--- config.mk ---
export PLATFORM = asap7
export DESIGN_NAME = led_framebuffer_flat
export DESIGN_NICKNAME = d
export VERILOG_FILES = /design/src/rtl/led_framebuffer_if.sv /design/src/rtl/led_framebuffer.sv /design/src/flat_wrapper.sv
export SDC_FILE = /design/constraint.sdc
export NUM_CORES = 2
export LEC_CHECK = 0
export ABC_AREA = 1
export BUFFER_PORTS_ARGS = -buffer_cell BUFx3_ASAP7_75t_R
export CORE_MARGIN = 1
export CORE_UTILIZATION = 40
export CORNER = TC
export CTS_CLUSTER_DIAMETER = 15
export DETAILED_ROUTE_END_ITERATION = 7
export GPL_TIMING_DRIVEN = 0
export PLACE_DENSITY = 0.59
export SLEW_MARGIN = 20
export SYNTH_ARGS = -nofsm -noshare
export SYNTH_HDL_FRONTEND = slang
export SYNTH_SLANG_ARGS = --single-unit
export TNS_END_PERCENT = 1
--- constraint.sdc ---
# times in ps, capacitances in fF
create_clock -name clk -period 290 [get_ports clk]
set_input_delay 58 -clock clk [delete_from_list [all_inputs] [get_ports clk]]
set_output_delay 58 -clock clk [all_outputs]
set_load 0.5 [all_outputs]
--- src/rtl/led_framebuffer_if.sv ---
// Pixel link and scan-read bundle for the HUB75 framebuffer.
// master = MCU link plus scan driver, slave = framebuffer.
interface led_framebuffer_if #(
   parameter int COLS = 32,
   parameter int ROWS = 16
);
   localparam int RW = $clog2(ROWS / 2);
   localparam int CW = $clog2(COLS);

   logic          wr_valid;
   logic          wr_sof;
   logic [2:0]    wr_data;
   logic          wr_ready;
   logic          rd_en;
   logic [RW-1:0] rd_row;
   logic [CW-1:0] rd_col;
   logic [2:0]    rd_top;
   logic [2:0]    rd_bot;
   logic          rd_valid;

   modport master (
      output wr_valid, wr_sof, wr_data,
      output rd_en, rd_row, rd_col,
      input  wr_ready, rd_top, rd_bot, rd_valid
   );

   modport slave (
      input  wr_valid, wr_sof, wr_data,
      input  rd_en, rd_row, rd_col,
      output wr_ready, rd_top, rd_bot, rd_valid
   );
endinterface

--- src/rtl/led_framebuffer.sv ---
// Double-buffered 32x16 RGB store; banks swap only on frame_done.
// Define FB_TEST_PATTERN_EN to show colour bars until the first swap.
module led_framebuffer #(
   parameter int COLS = 32,
   parameter int ROWS = 16
) (
   input  logic           clk,
   input  logic           areset,
   led_framebuffer_if.slave bus,
   input  logic           frame_done,
   output logic           swap_pending,
   output logic           front_sel
);
   localparam int PAIRS = ROWS / 2;
   localparam int DEPTH = PAIRS * COLS;
   localparam int NPIX  = ROWS * COLS;
   localparam int PW    = $clog2(NPIX);
   localparam int AW    = $clog2(DEPTH);

   typedef enum logic {FILL, FULL} state_t;

   state_t        state, state_n;
   logic [PW-1:0] wr_ptr, ptr_n;
   logic          pend_n, front_n;
   logic          wr_fire, swap;
   logic [PW-1:0] wa;
   logic          w_bot;
   logic [AW-1:0] widx, ridx;

   logic [2:0] mem_top [2*DEPTH];
   logic [2:0] mem_bot [2*DEPTH];

   assign bus.wr_ready = (state == FILL);
   assign wr_fire = bus.wr_valid && bus.wr_ready && areset;
   assign swap = (state == FULL) && frame_done && swap_pending;

   // Raster pointer folds onto the row-pair index; upper half goes to bottom array.
   assign wa    = bus.wr_sof ? '0 : wr_ptr;
   assign w_bot = (wa >= PW'(DEPTH));
   assign widx  = AW'(w_bot ? wa - PW'(DEPTH) : wa);
   assign ridx  = AW'(bus.rd_row) * AW'(COLS) + AW'(bus.rd_col);

   always_ff @(posedge clk) begin
      if (!areset) begin
         state        <= FILL;
         wr_ptr       <= '0;
         swap_pending <= 1'b0;
         front_sel    <= 1'b0;
      end else begin
         state        <= state_n;
         wr_ptr       <= ptr_n;
         swap_pending <= pend_n;
         front_sel    <= front_n;
      end
   end

   always_comb begin
      state_n = state;
      ptr_n   = wr_ptr;
      pend_n  = swap_pending;
      front_n = front_sel;
      unique case (state)
         FILL: begin
            if (bus.wr_valid) begin
               if (bus.wr_sof) begin
                  ptr_n = PW'(1);
               end else if (wr_ptr == PW'(NPIX - 1)) begin
                  ptr_n   = '0;
                  pend_n  = 1'b1;
                  state_n = FULL;
               end else begin
                  ptr_n = wr_ptr + PW'(1);
               end
            end
         end
         FULL: begin
            if (swap) begin
               front_n = ~front_sel;
               pend_n  = 1'b0;
               state_n = FILL;
            end
         end
         default: state_n = FILL;
      endcase
   end

   always_ff @(posedge clk) begin
      if (wr_fire) begin
         if (w_bot) mem_bot[{~front_sel, widx}] <= bus.wr_data;
         else       mem_top[{~front_sel, widx}] <= bus.wr_data;
      end
   end

`ifdef FB_TEST_PATTERN_EN
   logic       pat_en;
   logic [4:0] pcol;

   assign pcol = 5'(bus.rd_col);

   always_ff @(posedge clk) begin
      if (!areset)   pat_en <= 1'b1;
      else if (swap) pat_en <= 1'b0;
   end

   always_ff @(posedge clk) begin
      if (!areset) begin
         bus.rd_valid <= 1'b0;
         bus.rd_top   <= '0;
         bus.rd_bot   <= '0;
      end else begin
         bus.rd_valid <= bus.rd_en;
         if (bus.rd_en && pat_en) begin
            bus.rd_top <= pcol[4:2];
            bus.rd_bot <= ~pcol[4:2];
         end else if (bus.rd_en) begin
            bus.rd_top <= mem_top[{front_sel, ridx}];
            bus.rd_bot <= mem_bot[{front_sel, ridx}];
         end
      end
   end
`else
   always_ff @(posedge clk) begin
      if (!areset) begin
         bus.rd_valid <= 1'b0;
         bus.rd_top   <= '0;
         bus.rd_bot   <= '0;
      end else begin
         bus.rd_valid <= bus.rd_en;
         if (bus.rd_en) begin
            bus.rd_top <= mem_top[{front_sel, ridx}];
            bus.rd_bot <= mem_bot[{front_sel, ridx}];
         end
      end
   end
`endif
endmodule

--- src/flat_wrapper.sv ---
// flat-port wrapper written by rule: the top's interface ports become plain ports
module led_framebuffer_flat 
#(
   parameter int COLS = 32,
   parameter int ROWS = 16
)
  (clk, areset, frame_done, swap_pending, front_sel, bus_wr_valid, bus_wr_sof, bus_wr_data, bus_rd_en, bus_rd_row, bus_rd_col, bus_wr_ready, bus_rd_top, bus_rd_bot, bus_rd_valid);
  led_framebuffer_if #(.COLS(COLS), .ROWS(ROWS)) bus_i ();
  input  logic clk;
  input  logic areset;
  input  logic frame_done;
  output logic swap_pending;
  output logic front_sel;
  input wire logic [$bits(bus_i.wr_valid)-1:0] bus_wr_valid;
  input wire logic [$bits(bus_i.wr_sof)-1:0] bus_wr_sof;
  input wire logic [$bits(bus_i.wr_data)-1:0] bus_wr_data;
  input wire logic [$bits(bus_i.rd_en)-1:0] bus_rd_en;
  input wire logic [$bits(bus_i.rd_row)-1:0] bus_rd_row;
  input wire logic [$bits(bus_i.rd_col)-1:0] bus_rd_col;
  output wire logic [$bits(bus_i.wr_ready)-1:0] bus_wr_ready;
  output wire logic [$bits(bus_i.rd_top)-1:0] bus_rd_top;
  output wire logic [$bits(bus_i.rd_bot)-1:0] bus_rd_bot;
  output wire logic [$bits(bus_i.rd_valid)-1:0] bus_rd_valid;
  assign bus_i.wr_valid = bus_wr_valid;
  assign bus_i.wr_sof = bus_wr_sof;
  assign bus_i.wr_data = bus_wr_data;
  assign bus_i.rd_en = bus_rd_en;
  assign bus_i.rd_row = bus_rd_row;
  assign bus_i.rd_col = bus_rd_col;
  assign bus_wr_ready = bus_i.wr_ready;
  assign bus_rd_top = bus_i.rd_top;
  assign bus_rd_bot = bus_i.rd_bot;
  assign bus_rd_valid = bus_i.rd_valid;
  led_framebuffer #(.COLS(COLS), .ROWS(ROWS)) u_core (.clk(clk), .areset(areset), .bus(bus_i), .frame_done(frame_done), .swap_pending(swap_pending), .front_sel(front_sel));
endmodule
==> reports/qor.yml <==
yosys:
  syn_area_um2: 2220
  yosysWarnings: 1
  synth-xor-area-share_pct: 0.00721
  syn_area_per_cell_um2: 0.128
  synth-seq-area-share_pct: 40.5
  yosysUniqueCellTypes: 35
  yosys.area.top_type: "DFFHQNx1"
  yosysTopAreaCellShare_pct: 40.5
  synth_comb_area_leader: "compound AO/OA/AOI/OAI gates"
  synth-simple-area-share_pct: 21.9
  synth_compound_area_share_pct: 31.6
  synth_fp_nets: 17392
  synthArstFlopShare_pct: 0
  synthTopCellsByArea: "DFFHQNx1 41%, AO21x1 15%, NOR2x1 13%"
  synthCells: 17375
  synth_commonest_cells: "3,882 x AO21x1, 3,309 x NOR2x1, 3,091 x DFFHQNx1, 1,310 x AOI21x1, 1,019 x OAI21x1"
  synth.most_common_cell: "AO21x1"
  ys_seq_elements: 3091
  dominantRegCellSynth: "DFFHQNx1"
  synth-adder-area-share_pct: 0
final_layout:
  seq_area_um2: 901
  fin_nets: 17817
  drive_above_1_share_pct: 20.0
  final_area_um2: 2420
  final_util_pct: 43.8
  multi_input_area_um2: 1210
  syn_to_final_growth_pct: 8.97
  n_fill_cell: 27267
  antenna_cells: 0
grt:
  grt_pass1_wl_mm: 158
  grt_start_max_net_pins: 24
  gr-total-overflow: 0
  grt_usage_pct: 25.7
  grt_pass1_vias: 143366
drt:
  vias_per_cell: 10.8
  drt-m2-wl_mm: 34.9
  drtIter0Drc: 5325
  route.m4.wl_mm: 29.4
  drt_pass1_iterations: 8
  wire_per_inst_um: 7.11
  wl_mm: 133
  ant_nets: 0
  drc: 0
  vias: 202588
  dr_wl_m3_mm: 52.7
sta:
  fin_crit_sh_pct: 140
  setup_slack_ps: -116
  fmax_ghz: 2.46
  fin_worst_skew_ps: 18.0
  fin_hold_ws_ps: 28.9
  maxSlewHeadroom_pct: 7.57
  rsz0062_at_grt: "true"
  min_period_ps: 406
  tightest_slew_ps: 296
  setup_violations: 3090
  final-max-slew-violation-count: 0
  final-hold-violation-count: 0
  tns_ps: -256423
worst_hold_path:
  hold_class: "input port to register"
pwr:
  p_comb_share_pct: 13.7
  switching_share_pct: 27.9
  ir_worst_vdd_mv: 7.90
  p_sw_w: 0.00807
  power_density_nw_per_um2: 11900
  internal_power_w: 0.0209
  pwr-share-seq_pct: 43.6
  leakagePower_nw: 2270
  finalPower_w: 0.0289
  clkPwrFrac_pct: 42.7
place:
  placed_area_um2: 2260
  gp_congestion: 0.773
  io_buffers: 16
  place_hpwl_mm: 89.8
worst_setup_path:
  rrSetupSlack_ps: -116
  worst_path_most_repeated_cell: "BUFx12f"
  path_cells: "AND2x2, BUFx6f, AND3x1, BUFx10, INVx5, BUFx12f, BUFx12f, OR3x2, NAND2x1, OA21x2"
  end_kind: "register"
  cp-start-kind: "register"
  cp_max_fo: 7
  critical_path_class: "register to register"
  required_ps: 412
  cpPeakStageDelay_ps: 58
  arrival_ps: 528
  cp_slowest_cell: "DFFHQNx1"
clock_tree:
  h-tree-depth: 4
  clk_pin_slew_ps: 16
  cts_root_buffer: "BUFx16f"
  cts_tree: "done"
  insertion_delay_ps: 144
  clockBufferDepth: 4
  cts_buffers: 179
  clkSinkCount: 3091
outcome:
  violations: "negative setup slack"
  outcome: "finished, violations left"
die:
  start_util_pct: 40.2
  die_y_um: 76.6
  coreArea_um2: 5530
  io_pins: 27
  std_cell_rows: 275
  dieArea_um2: 5860
  fp.dieW_um: 76.6
job:
  maxCapViolCount: 0
final cells by class:
type	instances	area share [%]
multi-input cells	12436	49.9
plain buffers	1329	5.76
inverters	516	0.988
repair buffers	246	1.10
repair inverters	1	0.00361
clock buffers	285	3.87
flip-flops and latches	3091	37.2
well taps	827	0.995
clock inverters	34	0.204
power groups by stage:
| stage | combinational (W) | clock (W) | sequential, W |
|---|---|---|---|
| after global routing | 0.00374 | 0.0124 | 0.0126 |
| after floorplan | 0.00201 | 0 | 0.0131 |
| after global placement | 0.00346 | 0 | 0.0131 |
| after detailed placement | 0.00346 | 0 | 0.0131 |
| final | 0.00395 | 0.0124 | 0.0126 |
| after CTS | 0.00351 | 0.0121 | 0.0127 |
kinds of logic (layout without fill, tap and decap cells):
logic type,count (synthesis),in the layout
AO/OA/AOI/OAI,7065,7065
XOR/XNOR,1,1
buffers and inverters,1848,2411
AND/OR/NAND/NOR,5370,5370
flip-flops,3091,3091
sequential cells by signal, indices dropped and copies added (netlist names):
name                 count
u_core.mem_bot        1536
u_core.mem_top        1536
u_core.wr_ptr            9
u_core.bus.rd_bot        3
u_core.bus.rd_top        3
u_core.bus.rd_valid      1
u_core.front_sel         1
u_core.state             1
u_core.swap_pending      1
through the flow:
| step | instances | worst slack [ps] |
|---|---|---|
| 3_3_place_gp | 18218 | -245 |
| 4_1_cts | 18650 | -76.3 |
| 2_1_floorplan | 17375 | -25.4 |
| 3_5_place_dp | 18224 | -249 |
| 6_report | 18765 | -116 |
| 5_1_grt | 18765 | -90.2 |
path summary, 6_finish.rpt:
check,cells after the start,to,start
max,10,u_core.mem_bot[336][0],u_core.state
min,7,u_core.swap_pending,areset
max reg2reg,10,u_core.mem_bot[336][0],u_core.state
min reg2reg,2,u_core.mem_top[16][1],u_core.mem_top[16][1]
cell usage in the layout, fill, tap and decap left out, types with 29 or more instances in the layout:
| cell | Yosys | final |
|---|---|---|
| BUFx12f | 7 | 107 |
| BUFx4 | 26 | 29 |
| BUFx4f | 49 | 162 |
| OA21x2 | 778 | 778 |
| AO21x1 | 3882 | 3881 |
| AOI211x1 | 29 | 29 |
| NAND2x1 | 679 | 664 |
| BUFx24 | 0 | 171 |
| OR2x2 | 109 | 109 |
| BUFx10 | 0 | 52 |
| OR3x2 | 0 | 88 |
| DFFHQNx1 | 3091 | 3089 |
| BUFx5 | 37 | 35 |
| BUFx6f | 47 | 192 |
| OAI21x1 | 1019 | 1019 |
| BUFx3 | 256 | 393 |
| AND3x4 | 134 | 244 |
| AND3x1 | 777 | 505 |
| BUFx2 | 910 | 694 |
| AND2x2 | 196 | 184 |
| NOR2x1 | 3309 | 3306 |
| AND3x2 | 28 | 190 |
| AOI21x1 | 1310 | 1310 |
| INVx1 | 506 | 480 |
metal layers:
layer,part of all wire (%),vias to the layer above,global-route usage [%]
M7,0.35,-,0.143
M6,1.8,138,1.24
M5,10,1114,14.6
M4,22,6027,23.1
M3,39,25659,44.4
M2,26,110159,46.0
M1,-,59491,-
repair_timing:
item | in CTS | in global routing
hold buffers | 30 | 0
gates cloned | 13 | 9
hold endpoints to repair | 19 | 0
endpoints found under the setup margin | 3092 | 3090
resized for setup | 864 | 820
pin swaps | 78 | 114
setup buffers | 64 | 109
worst max-delay path: cells and delay by family (launching register included):
family | cells | cell delay [ps]
AO/OA/AOI/OAI | 1 | 23
AND/OR/NAND/NOR | 4 | 128
flip-flops | 1 | 58
buffers and inverters | 5 | 112
Power figures use the tool's default switching activity.
